### src/rtl/clock_reset_ctrl.sv
// Board-side front end for the turtle CPU core.
// Conditions the raw reset button, mode switch and step button. Sequences
// the core reset through assert, hold and release. Issues the core clock
// enable: divided free-running steps in auto mode, or exactly one step per
// accepted press in manual mode. Also counts steps since the last release.
module clock_reset_ctrl #(
  parameter int CLK_PERIOD_NS     = 100,
  parameter int DEBOUNCE_NS       = 1000,
  parameter int RESET_HOLD_CYCLES = 16,
  parameter int AUTO_DIV          = 1
) (
  input  logic        clk,
  input  logic        rst_n,
  input  logic        reset_btn,
  input  logic        manual_clk_sw,
  input  logic        pulse_clk_btn,
  output logic        cpu_rst_n,
  output logic        cpu_clk_en,
  output logic        manual_mode,
  output logic [15:0] step_count
);

  localparam int DEBOUNCE_RAW    = DEBOUNCE_NS / CLK_PERIOD_NS;
  localparam int DEBOUNCE_CYCLES = (DEBOUNCE_RAW > 1) ? DEBOUNCE_RAW : 1;
  localparam int DB_W            = ($clog2(DEBOUNCE_CYCLES) > 0) ? $clog2(DEBOUNCE_CYCLES) : 1;
  localparam int DIV_W           = ($clog2(AUTO_DIV) > 0) ? $clog2(AUTO_DIV) : 1;

  localparam logic [DB_W-1:0]  DB_LAST   = DB_W'(DEBOUNCE_CYCLES - 1);
  localparam logic [DIV_W-1:0] DIV_LAST  = DIV_W'(AUTO_DIV - 1);
  localparam logic [15:0]      HOLD_LAST = 16'(RESET_HOLD_CYCLES - 1);

  typedef enum logic [1:0] {
    RST_ASSERT = 2'd0,
    RST_HOLD   = 2'd1,
    RUN        = 2'd2
  } state_t;

  // Bit 0: reset button, bit 1: mode switch, bit 2: step button.
  logic [2:0]      raw;
  logic [2:0]      sync_p0;
  logic [2:0]      sync_p1;
  logic [2:0]      deb;
  logic [DB_W-1:0] db_cnt [3];

  logic            rst_deb;
  logic            mode_deb;
  logic            pulse_deb;
  logic            pulse_prev;
  logic            step_rise;
  logic            mode_change;

  state_t          state;
  logic [15:0]     hold_cnt;
  logic [DIV_W-1:0] div_cnt;

  assign raw         = {pulse_clk_btn, manual_clk_sw, reset_btn};
  assign rst_deb     = deb[0];
  assign mode_deb    = deb[1];
  assign pulse_deb   = deb[2];
  assign step_rise   = pulse_deb & ~pulse_prev;
  assign mode_change = mode_deb ^ manual_mode;

  // Two-flop synchronizer for all raw board inputs.
  always_ff @(posedge clk or negedge rst_n) begin
    if (!rst_n) begin
      sync_p0 <= '0;
      sync_p1 <= '0;
    end else begin
      sync_p0 <= raw;
      sync_p1 <= sync_p0;
    end
  end

  // Per-input debouncer: accept a new level only after it has been seen
  // for DEBOUNCE_CYCLES consecutive cycles; any matching cycle restarts it.
  always_ff @(posedge clk or negedge rst_n) begin
    if (!rst_n) begin
      deb <= '0;
      for (int i = 0; i < 3; i++) begin
        db_cnt[i] <= '0;
      end
    end else begin
      for (int i = 0; i < 3; i++) begin
        if (sync_p1[i] == deb[i]) begin
          db_cnt[i] <= '0;
        end else if (db_cnt[i] == DB_LAST) begin
          deb[i]    <= ~deb[i];
          db_cnt[i] <= '0;
        end else begin
          db_cnt[i] <= db_cnt[i] + DB_W'(1);
        end
      end
    end
  end

  // Reset sequencer and step-enable generation with registered outputs.
  // The enable is computed from the same decision that moves the state, so
  // it can never be high in a cycle where cpu_rst_n is low.
  always_ff @(posedge clk or negedge rst_n) begin
    if (!rst_n) begin
      state       <= RST_ASSERT;
      hold_cnt    <= '0;
      div_cnt     <= '0;
      cpu_rst_n   <= 1'b0;
      cpu_clk_en  <= 1'b0;
      manual_mode <= 1'b0;
      pulse_prev  <= 1'b0;
    end else begin
      // History and mode track the debounced inputs in every state.
      pulse_prev  <= pulse_deb;
      manual_mode <= mode_deb;
      cpu_clk_en  <= 1'b0;
      case (state)
        RST_ASSERT: begin
          cpu_rst_n <= 1'b0;
          hold_cnt  <= '0;
          div_cnt   <= '0;
          if (!rst_deb) begin
            state <= RST_HOLD;
          end
        end
        RST_HOLD: begin
          cpu_rst_n <= 1'b0;
          div_cnt   <= '0;
          if (rst_deb) begin
            state    <= RST_ASSERT;
            hold_cnt <= '0;
          end else if (hold_cnt == HOLD_LAST) begin
            state     <= RUN;
            cpu_rst_n <= 1'b1;
            hold_cnt  <= '0;
          end else begin
            hold_cnt <= hold_cnt + 16'd1;
          end
        end
        RUN: begin
          if (rst_deb) begin
            // Reset wins over any step decided in this cycle.
            state     <= RST_ASSERT;
            cpu_rst_n <= 1'b0;
            div_cnt   <= '0;
          end else if (mode_change) begin
            // Mode switch: no step, divider restarts, pending edge dropped.
            div_cnt <= '0;
          end else begin
            div_cnt <= (div_cnt == DIV_LAST) ? '0 : div_cnt + DIV_W'(1);
            if (manual_mode) begin
              cpu_clk_en <= step_rise;
            end else begin
              cpu_clk_en <= (div_cnt == '0);
            end
          end
        end
        default: begin
          state     <= RST_ASSERT;
          cpu_rst_n <= 1'b0;
          hold_cnt  <= '0;
          div_cnt   <= '0;
        end
      endcase
    end
  end

  // Step counter: held at zero during core reset, wraps at 16 bits.
  always_ff @(posedge clk or negedge rst_n) begin
    if (!rst_n) begin
      step_count <= '0;
    end else if (!cpu_rst_n) begin
      step_count <= '0;
    end else if (cpu_clk_en) begin
      step_count <= step_count + 16'd1;
    end
  end

endmodule

### config.mk
export PLATFORM = ihp-sg13g2
export DESIGN_NAME = clock_reset_ctrl
export DESIGN_NICKNAME = d
export VERILOG_FILES = /design/src/rtl/clock_reset_ctrl.sv
export SDC_FILE = /design/constraint.sdc
export NUM_CORES = 1
export LEC_CHECK = 0
export BUFFER_PORTS_ARGS = -buffer_cell sg13g2_buf_1
export CORE_MARGIN = 25
export CORE_UTILIZATION = 54
export CTS_BUF_LIST = sg13g2_buf_8
export CTS_CLUSTER_SIZE = 5
export DETAILED_ROUTE_END_ITERATION = 7
export GPL_TIMING_DRIVEN = 0
export PLACE_DENSITY = 0.77
export SLEW_MARGIN = 10
export SYNTH_ARGS = -nofsm -noshare
export SYNTH_HDL_FRONTEND = slang
export SYNTH_SLANG_ARGS = --single-unit
### constraint.sdc
create_clock -name clk -period 1.2 [get_ports clk]
set_clock_uncertainty 0.05 [all_clocks]
set_input_delay 0.12 -clock clk [delete_from_list [all_inputs] [get_ports clk]]
set_output_delay 0.12 -clock clk [all_outputs]
set_load 0.01 [all_outputs]
## Word level (Yosys, flattened, before mapping)

Index checks and enable logic that the tools add are counted.

- Logic and storage cells: 78
- Bits in registers: 60
- Output and inout port bits: 19
- Bits of input ports: 5

- Add/sub/neg operators: 6
- Bitwise gates (word level): 10
- Muxes and demuxes: 28
- Equality and inequality tests: 13
- Reduce and logical (&&, ||, !) cells: 5

Operator list:

| operator | count |
|---|---|
| $mux 16 | 4 |
| $add 16x1->16 const B | 2 |
| $pmux 16 s2 | 1 |
| $mux 4 | 6 |
| $eq 16x4->1 const B | 1 |
| $add 4x1->4 const B | 3 |
| $eq 4x4->1 const B | 3 |
| $mux 1 | 11 |
| $mux 2 | 4 |
| $not 1->1 | 8 |
| $pmux 2 s3 | 1 |
| $reduce_and 2->1 | 3 |
| $ne 2x2->1 const B | 2 |
| $eq 1x1->1 | 3 |
| $ne 3x3->1 const B | 1 |
| $reduce_and 3->1 | 1 |
| $eq 2x1->1 const B | 1 |
| $eq 2x2->1 const B | 1 |
| $logic_not 2->1 | 1 |
| $ne 2x1->1 const B | 1 |
| $pmux 1 s2 | 1 |
| $add 1x1->1 const B | 1 |
| $and 1x1->1 | 1 |
| $xor 1x1->1 | 1 |

## Depth between registers and ports, before layout

Gate-level depths: netlist of the first run.

- Word-level depth: 6
- Depth in mapped cells: 6
- Gate-level depth less buffers: 4

## Worst setup path after synthesis of the first run

Ideal clock, no wire load.

- Path type: reg-to-reg
- Start: register step_count[0]
- End: register step_count[15]
- Cell stages (with the launch flop): 6
- Data required time: 1.028 ns
- Arrival time: 1.025 ns
- Library setup time: 0.122 ns
- Clock period less this slack: 1.197 ns
- Path buffers: 1
- Slack: 0.003 ns
- Cells stage by stage: dfrbpq_1 -> and3_1 -> buf_8 -> nand4_1 -> nor4_2 -> mux2_1

- Cells in the longest elaborated chain, start to end: 3

Ends and longest elaborated chain:

| what | line | source |
|---|---|---|
| start, declared | 20 | `output logic [15:0] step_count` |
| start signal, assigned | 171 | `step_count <= step_count + 16'd1;` |
| $add 16x1->16 | 171 |  |
| $mux 16 | 170 | `end else if (cpu_clk_en) begin` |
| $mux 16 | 168 | `end else if (!cpu_rst_n) begin` |

Every way passes these cells. The select of a mux whose other input is x is not followed.
A chain may end at the register's enable or synchronous reset.

## Worst setup path after layout of the first run

- Start: register step_count[1]
- End: register step_count[13]

Same word-level chain as after synthesis.

==> summary.txt, run 1 <==
Worst-skew pair later-pin latency -> 0.22 ns
Worst-path fanout max -> 7
Top-count cell post-synth -> dfrbpq_1
GRT Total Usage -> 0.05455
Antenna Nets Post-Route -> 0
Slew @ Worst Pin -> 0.2445 ns
Hold path startpoint -> sync_p0[0]$_DFF_PN0_
XOR/XNOR Fraction of Synth Area -> 0.05981
Relative slew margins -> 0.9025
Final Hold Viols -> 0
Critical-path top delay cell -> dfrbpq_2
Share of layout cells above drive strength 1 -> 0.1064
Status -> finished, violations left
Reg2Reg Setup Slack -> 0.05 ns
Yosys warns -> 1
End of the worst hold path -> sync_p1[0]$_DFF_PN0_
Die X -> 147.2 µm
Largest net degree at the start of global routing -> 17
Die Area -> 0.02165 mm²
Initial antenna violation count -> 0
Top post-synthesis cells by count -> 59 x dfrbpq_1, 29 x nor2_1, 25 x nand2_1
Diode count -> 0
Post-synth top area share -> 0.5671
Syn Nets -> 287
Sink Count -> 59
Metal4 routed WL -> 202 µm
Min cycle time layout -> 1.150 ns
Sequential-to-total area share from yosys stat -> 0.5671
Hold Path Stages -> 0
Reg2reg path depth -> 6
Clock Tree Root -> buf_8
Max-fanout violation count -> 1
Cell Chain, Critical Path -> and3_1, buf_8, nand4_1, buf_4, nor3_1, mux2_1
Setup Viol. Count Final -> 0
Pwr/cell area -> 831.5 mW/mm²
Via/cell ratio -> 6.095
Synth Instances -> 282
Fmax -> 869.7 MHz
Simple-Gate Fraction of Synth Area -> 0.2385
WHS -> 0.1415 ns
Pwr Total -> 4.992 mW
GRT overflow -> 0
Critical path class -> reg -> reg
Yosys top cell by area -> dfrbpq_1
Crit Reg-Reg Endpoint -> step_count[13]$_DFFE_PN0P_
Failing checks -> fanout limit
Fin. max-slew vios -> 0
IO Port Bufs -> 23
Count of unique library cells instantiated by Yosys -> 31
Placed Area -> 0.005365 mm²
Syn Area/Cell -> 18.07 µm²
Mapped Area -> 0.005097 mm²
Leakage -> 230.4 nW
CTS clk-pin slew, worst paths -> 0.03 ns
Mux share of post-synthesis cell area -> 0.02492
Height of the die -> 147.2 µm
WL per Instance -> 22.54 µm
Compound-Gate Fraction of Synth Area -> 0.07723
Row count -> 25
Routability congestion estimate -> 0.4957
Routed length on Metal3 -> 3.361 mm
Dominant cells by area after synthesis -> dfrbpq_1 57%, nor2_1 4.1%, nand2_1 3.6%, o21ai_1 3.4%, nand4_1 3.2%
First-pass GRT wire length -> 13.38 mm
1st-iter DRT viols -> 152
Combinational family with the most area after synthesis -> simple AND/OR/NAND/NOR gates
Vias in the first global route -> 2214
Peak VDD IR -> 0.007120 V
Tapcell Cnt -> 0
Endpoint type of the worst setup path -> flop
Vias -> 2176
DRC violations left -> 0
PnR worst setup slack -> 0.05012 ns
CP peak stage delay -> 0.20 ns
H-tree depth -> 4
Fin area -> 0.006004 mm²
Nets@finish -> 359
CP startpoint kind -> flop
Initial Utilization -> 0.5590
Placement Setup Slack -> -0.1706 ns
P&R area growth vs syn -> 17.80%
Drt pass-1 iters -> 4
Crit path DAT -> 1.20 ns
DPL Wire Length -> 5.799 mm
Ports -> 24
Max cap viols -> 0
Metal2 wire length -> 4.470 mm
Worst Hold Class -> reg -> reg
Tcrit/Tclk final -> 0.9582
Setup_tns -> 0 ns
CP required -> 1.25 ns
Num CTS Buffers -> 17
Seq cells post-synth -> 59
Main flop type after synthesis -> dfrbpq_1
Maximum clock insertion buffer count -> 2
FF-to-FF Start -> step_count[1]$_DFFE_PN0P_
Final wirelength -> 8.047 mm
Core area -> 0.009117 mm²
CTS tree -> done
cell families after synthesis:
group           Yosys count
xor+xnor                 21
simple gates            132
flops                    59
compound gates           40
buf+inv                  23
mux                       7
sequential cells by signal, summed over array words and instances (netlist names), 2 cells and up:
signal,count
hold_cnt,16
step_count,16
db_cnt,12
deb,3
sync_p0,3
sync_p1,3
state,2
cell type report:
cell class	instances	area [µm²]
Buffer	7	78.02
Clock buffer	17	401.0
Clock inverter	5	27.22
Fill cell	430	3114
Inverter	16	88.91
Multi-Input combinational cell	200	2058
Sequential cell	59	2899
Timing Repair Buffer	53	451.8
routing by layer:
layer   part of all wire  global-route usage  vias to the layer above
Metal1                 -                   -                     1178
Metal3              0.42             0.07841                       34
Metal4             0.025           0.0004244                        2
Metal2              0.56              0.1477                      962
Metal5            0.0015                   0                        -
critical path: cells and delay by family (launching register included):
family	cells	cell delay, ns
simple gates	3	0.39
buf+inv	2	0.21
flops	1	0.20
mux	1	0.18
layout by cell type (no fill, tap or decap), types with 4 or more instances in the layout:
cell	synthesis	final
nand3_1	11	11
buf_4	1	4
nor2_1	29	29
buf_8	1	19
o21ai_1	19	19
a21oi_1	12	12
inv_1	15	20
xnor2_1	10	10
nand2_1	25	25
nand4_1	15	15
dfrbpq_2	0	5
nand3b_1	6	6
nor3_1	11	9
buf_1	4	48
xor2_1	11	11
nand2b_1	9	9
a21o_1	4	4
dfrbpq_1	59	54
nor4_1	6	6
mux2_1	7	7
and2_1	7	7
power breakdown:
part	switching [mW]	internal, mW
Sequential	0.122	2.87
Clock	0.538	1.04
Combinational	0.243	0.179
metrics by stage:
step	util	cells
global route	0.6585	357
global placement	0.5773	305
CTS	0.6480	349
floorplan	-	282
detailed placement	0.5885	319
finish	0.6585	357
worst max path at each step:
stage | slack (ns) | from | to
after detailed placement | -0.17 | cpu_clk_en$_DFF_PN0_ | step_count[14]$_DFFE_PN0P_
after global routing | -0.004 | step_count[1]$_DFFE_PN0P_ | step_count[15]$_DFFE_PN0P_
after floorplan | 0.003 | step_count[0]$_DFFE_PN0P_ | step_count[15]$_DFFE_PN0P_
after CTS | 0.003 | cpu_clk_en$_DFF_PN0_ | step_count[14]$_DFFE_PN0P_
final | 0.05 | step_count[1]$_DFFE_PN0P_ | step_count[13]$_DFFE_PN0P_
after global placement | -0.62 | rst_n | step_count[9]$_DFFE_PN0P_
what timing repair did:
item,in CTS,in global routing
resized for setup,2,11
pin swaps,4,5
endpoints found under the setup margin,12,14
setup buffers,5,8
hold endpoints to repair,3,0
hold buffers,3,0
No activity file was read; power rests on OpenSTA's default activity.
==> run 2, diff against run 1 <==
- PLACE_DENSITY: 0.77 -> 0.79
- RECOVER_POWER: default -> 50
==> run 2 against run 1 <==
The run still ends with fanout limit unresolved. First-iteration DRC count decreased by 4.6%. Sequential cell count unchanged. Sequential power about the same. Critical path depth decreased by 1. Die area unchanged. Fmax decreased by 3.2%. Combinational power increased by 3%. Clock-buffer cell count unchanged. Setup slack got worse by 0.038 ns. Routed wire length increased by 2.5%. Register-to-register slack got worse by 0.04 ns. Utilization increased by 0.10 points.
==> summary.txt, run 2 (synthesized netlist as in run 1, its figures left out) <==
Tcrit/Tclk final -> 0.9899
DRC violations left -> 0
DPL Wire Length -> 5.673 mm
Fin. max-slew vios -> 0
Worst-path fanout max -> 6
Via/cell ratio -> 6.256
Reg2reg path depth -> 5
Max cap viols -> 0
CTS clk-pin slew, worst paths -> 0.03 ns
Nets@finish -> 361
Initial antenna violation count -> 0
Diode count -> 0
Failing checks -> fanout limit
Clock Tree Root -> buf_8
H-tree depth -> 4
Worst path bufs/invs -> 1
Critical-path top delay cell -> dfrbpq_1
PnR worst setup slack -> 0.01211 ns
Crit path max-delay family -> simple AND/OR/NAND/NOR gates
Antenna Nets Post-Route -> 0
Routability congestion estimate -> 0.5006
Pwr Total -> 5.007 mW
GRT Total Usage -> 0.05496
Core area -> 0.009117 mm²
CP required -> 1.25 ns
Endpoint type of the worst setup path -> flop
Tapcell Cnt -> 0
RSZ-0062 raised after global routing -> true
Fmax -> 841.8 MHz
Leakage -> 229.8 nW
Setup Viol. Count Final -> 0
CP Depth -> 5
Biggest regs -> hold_cnt (16), step_count (16), db_cnt (12)
Reg2Reg Setup Slack -> 0.01 ns
Min cycle time layout -> 1.188 ns
Status -> finished, violations left
Final wirelength -> 8.248 mm
Critical path class -> reg -> reg
Height of the die -> 147.2 µm
Num CTS Buffers -> 17
Hold Path Stages -> 0
P&R area growth vs syn -> 17.98%
Ports -> 24
Most common cell after layout, fill and taps aside -> dfrbpq_1
Worst Hold Class -> reg -> reg
Pwr/cell area -> 832.8 mW/mm²
Placement Setup Slack -> -0.1281 ns
Vias -> 2246
Cell Chain, Critical Path -> and4_1, nand4_1, buf_4, nor4_2, mux2_1
Crit path DAT -> 1.24 ns
Largest net degree at the start of global routing -> 17
Maximum clock insertion buffer count -> 2
Initial Utilization -> 0.5590
Share of layout cells above drive strength 1 -> 0.09749
WL per Instance -> 22.97 µm
CP startpoint kind -> flop
Fill cells -> 436
IO Port Bufs -> 23
Drt pass-1 iters -> 4
Max-fanout violation count -> 1
GRT overflow -> 0
Vias in the first global route -> 2148
Sink Count -> 59
Relative slew margins -> 0.8948
Die Area -> 0.02165 mm²
1st-iter DRT viols -> 145
Commonest non-fill, non-tap cells in the layout -> 56 x dfrbpq_1, 50 x buf_1, 29 x nor2_1, 25 x nand2_1, 21 x inv_1
First-pass GRT wire length -> 13.31 mm
Row count -> 25
Peak VDD IR -> 0.006385 V
Slew @ Worst Pin -> 0.2638 ns
Die X -> 147.2 µm
CP peak stage delay -> 0.24 ns
Worst-skew pair later-pin latency -> 0.22 ns
Final Hold Viols -> 0
CTS tree -> done
-- run 2: area by class of cell --
type	instances	area, µm²	share of cell area
inverters	16	87.09	0.01448
clock buffers	17	401.0	0.06669
clock inverters	5	27.22	0.004526
repair buffers	56	475.4	0.07906
flip-flops and latches	59	2896	0.4816
plain buffers	6	63.50	0.01056
multi-input cells	200	2063	0.3431
-- run 2: path summary, 6_finish.rpt --
| path | endpoint | from |
|---|---|---|
| setup / recovery | step_count[15]$_DFFE_PN0P_ | step_count[3]$_DFFE_PN0P_ |
| hold / removal | sync_p1[2]$_DFF_PN0_ | sync_p0[2]$_DFF_PN0_ |
| setup reg to reg | step_count[15]$_DFFE_PN0P_ | step_count[3]$_DFFE_PN0P_ |
| hold reg to reg | sync_p1[2]$_DFF_PN0_ | sync_p0[2]$_DFF_PN0_ |
| max in group asynchronous | step_count[6]$_DFFE_PN0P_ | rst_n |
| min in group asynchronous | step_count[1]$_DFFE_PN0P_ | rst_n |
-- run 2: power by group --
part	switching (mW)	internal, mW
combinational	0.256	0.180
sequential	0.115	2.87
clock	0.546	1.04
-- run 2: routing by layer --
layer / vias up / wire, µm / global-route usage
Metal4: 0 / 375 / 0
Metal2: 996 / 4430 / 0.1456
Metal1: 1180 / - / -
Metal3: 70 / 3441 / 0.08182
Metal5: - / 0 / 0
-- run 2: timing repair --
action                                  CTS  global route
pin swaps                                 3             3
endpoints found under the setup margin   12            12
hold buffers                              3             0
gates resized for setup                   3             9
hold endpoints to repair                  3             0
setup buffers                             4            10
-- run 2: per-stage QoR --
step | cells | util | setup TNS [ns] | hold WS [ns] | cell area, µm²
global placement | 305 | 0.5773 | -35.17 | 0.1342 | 5264
detailed placement | 321 | 0.5901 | -0.7484 | 0.1342 | 5380
floorplan | 282 | - | 0 | 0.1022 | 5097
CTS | 350 | 0.6482 | -0.002994 | 0.1424 | 5910
finish | 359 | 0.6595 | 0 | 0.1417 | 6013
global route | 359 | 0.6595 | -0.04609 | 0.1432 | 6013
==> run 3, diff against run 2 <==
- CELL_PAD_IN_SITES_DETAIL_PLACEMENT: default -> 0
- CELL_PAD_IN_SITES_GLOBAL_PLACEMENT: default -> 1
- CORE_UTILIZATION: 54 -> 45
- PLACE_DENSITY: 0.79 -> default
- PLACE_DENSITY_LB_ADDON: default -> 0.1
==> run 3 against run 2 <==
The run still ends with fanout limit unresolved. Die area rose by 13%. First-iteration DRC count fell by 30%. Total power rose by 0.67%. Final cell count did not move. Sequential power barely moved. Via count fell by 4.7%. Routed wire length fell by 1.1%. Setup slack improved by 0.036 ns. Sequential cell count did not move. Global-route usage fell by 0.61 points. Clock power barely moved. Critical path depth rose by 1. Largest cell class unchanged. Highest routed layer unchanged.
==> summary.txt, run 3 (synthesized netlist as in run 1, its figures left out) <==
Initial antenna violation count -> 0
Setup Viol. Count Final -> 0
Pwr/cell area -> 835.9 mW/mm²
Crit path DAT -> 1.21 ns
Max cap viols -> 0
Combinational power share -> 0.086
Antenna Nets Post-Route -> 0
First-pass GRT wire length -> 13.23 mm
CP startpoint kind -> flop
Failing checks -> fanout limit
P&R area growth vs syn -> 18.33%
Metal3 Use GR -> 0.08215
CTS clk-pin slew, worst paths -> 0.03 ns
Worst Hold Class -> reg -> reg
RSZ-0062 raised after global routing -> false
GRT Total Usage -> 0.04887
H-tree depth -> 4
Die Area -> 0.02447 mm²
Initial Utilization -> 0.4729
Worst-skew pair later-pin latency -> 0.22 ns
Diode count -> 0
Metal4 routed WL -> 71 µm
Placed Area -> 0.005380 mm²
Num CTS Buffers -> 17
Critical path class -> reg -> reg
Row count -> 27
Share of layout cells above drive strength 1 -> 0.1198
Clock network fraction of design power -> 0.317
Fin area -> 0.006031 mm²
Final Hold Viols -> 0
Min cycle time layout -> 1.152 ns
Drt pass-1 iters -> 4
Gr busiest metal -> Metal2
Crit path max-delay family -> simple AND/OR/NAND/NOR gates
Critical-path top delay cell -> dfrbpq_2
Slew @ Worst Pin -> 0.2485 ns
Endpoint type of the worst setup path -> flop
Tcrit/Tclk final -> 0.9597
DPL Wire Length -> 5.685 mm
Nets@finish -> 361
Global-route Metal2 utilization -> 0.1171
Height of the die -> 156.4 µm
Leakage -> 331.3 nW
Cell Chain, Critical Path -> and3_1, buf_8, nand4_1, buf_4, nor4_2, mux2_1
Core area -> 0.01078 mm²
Relative slew margins -> 0.9009
Commonest non-fill, non-tap cells in the layout -> 50 x buf_1, 50 x dfrbpq_1, 29 x nor2_1, 25 x nand2_1, 20 x inv_1
Metal2 wire length -> 4.253 mm
Net switching fraction of the power -> 0.1855
Final wirelength -> 8.161 mm
Fmax -> 868.3 MHz
DRC violations left -> 0
IO Port Bufs -> 23
Routability congestion estimate -> 0.4824
Die X -> 156.4 µm
Biggest regs -> hold_cnt (16), step_count (16), db_cnt (12)
Fill cells -> 574
Routed length on Metal3 -> 3.836 mm
GRT overflow -> 0
Tapcell Cnt -> 0
Status -> finished, violations left
Flop pwr share -> 0.596
Sink Count -> 59
Clock Tree Root -> buf_8
Vias -> 2141
GR Util Metal4 -> 0
Internal power -> 4.106 mW
Worst path bufs/invs -> 2
WL per Instance -> 22.73 µm
Pwr Total -> 5.041 mW
CTS tree -> done
Switching pwr -> 0.9352 mW
Fin. max-slew vios -> 0
CP peak stage delay -> 0.20 ns
Peak VDD IR -> 0.007751 V
Vias in the first global route -> 2195
Ports -> 24
CP required -> 1.25 ns
Worst-path fanout max -> 7
Maximum clock insertion buffer count -> 2
Max-fanout violation count -> 1
Largest net degree at the start of global routing -> 17
1st-iter DRT viols -> 102
Via/cell ratio -> 5.964
## run 3: path summary, 6_finish.rpt
path / start / end / slack (ns) / depth (start not counted)
setup / recovery: step_count[2]$_DFFE_PN0P_ / step_count[15]$_DFFE_PN0P_ / 0.05 / 6
setup reg to reg: step_count[2]$_DFFE_PN0P_ / step_count[15]$_DFFE_PN0P_ / 0.05 / 6
hold / removal: sync_p0[0]$_DFF_PN0_ / sync_p1[0]$_DFF_PN0_ / 0.14 / 0
min in group asynchronous: rst_n / step_count[3]$_DFFE_PN0P_ / 0.31 / 3
max in group asynchronous: rst_n / cpu_clk_en$_DFF_PN0_ / 0.50 / 4
hold reg to reg: sync_p0[0]$_DFF_PN0_ / sync_p1[0]$_DFF_PN0_ / 0.14 / 0
## run 3: layout make-up
| cell class | instances | area (µm²) | share of cell area |
|---|---|---|---|
| timing repair buffer | 56 | 469.9 | 0.07792 |
| inverter | 16 | 88.91 | 0.01474 |
| buffer | 6 | 68.95 | 0.01143 |
| clock buffer | 17 | 401.0 | 0.06649 |
| clock inverter | 5 | 27.22 | 0.004513 |
| sequential | 59 | 2907 | 0.4819 |
| multi-input combinational | 200 | 2068 | 0.3430 |
## run 3: metal layers
| layer | share of wire | up-vias |
|---|---|---|
| Metal4 | 0.0087 | 0 |
| Metal1 | - | 1179 |
| Metal3 | 0.47 | 12 |
| Metal5 | 0 | - |
| Metal2 | 0.52 | 950 |
## run 3: power by group through the flow
stage | registers (mW) | clock network [mW] | logic, mW
global route | 3.03 | 1.73 | 0.496
detailed placement | 3.01 | 0 | 0.408
global placement | 3.02 | 0 | 0.386
CTS | 2.99 | 1.63 | 0.425
finish | 3.01 | 1.60 | 0.436
floorplan | 2.98 | 0 | 0.285
## run 3: through the flow
stage	hold slack (ns)	setup TNS [ns]	cells	utilization	worst slack, ns
detailed placement	0.1348	-1.244	321	0.4992	-0.2011
CTS	0.1431	0	352	0.5505	0.001817
floorplan	0.1022	0	282	-	0.003459
global placement	0.1354	-39.39	305	0.4884	-0.6776
global route	0.1455	0	359	0.5596	0.003537
finish	0.1413	0	359	0.5596	0.04830
## run 3: what timing repair did
action / CTS / global route
gates resized for setup: 4 / 16
hold buffers: 3 / 0
cloned: 0 / 0
pin swaps: 4 / 7
setup endpoints to repair: 12 / 16
setup buffers: 6 / 8
endpoints found under the hold margin: 3 / 0
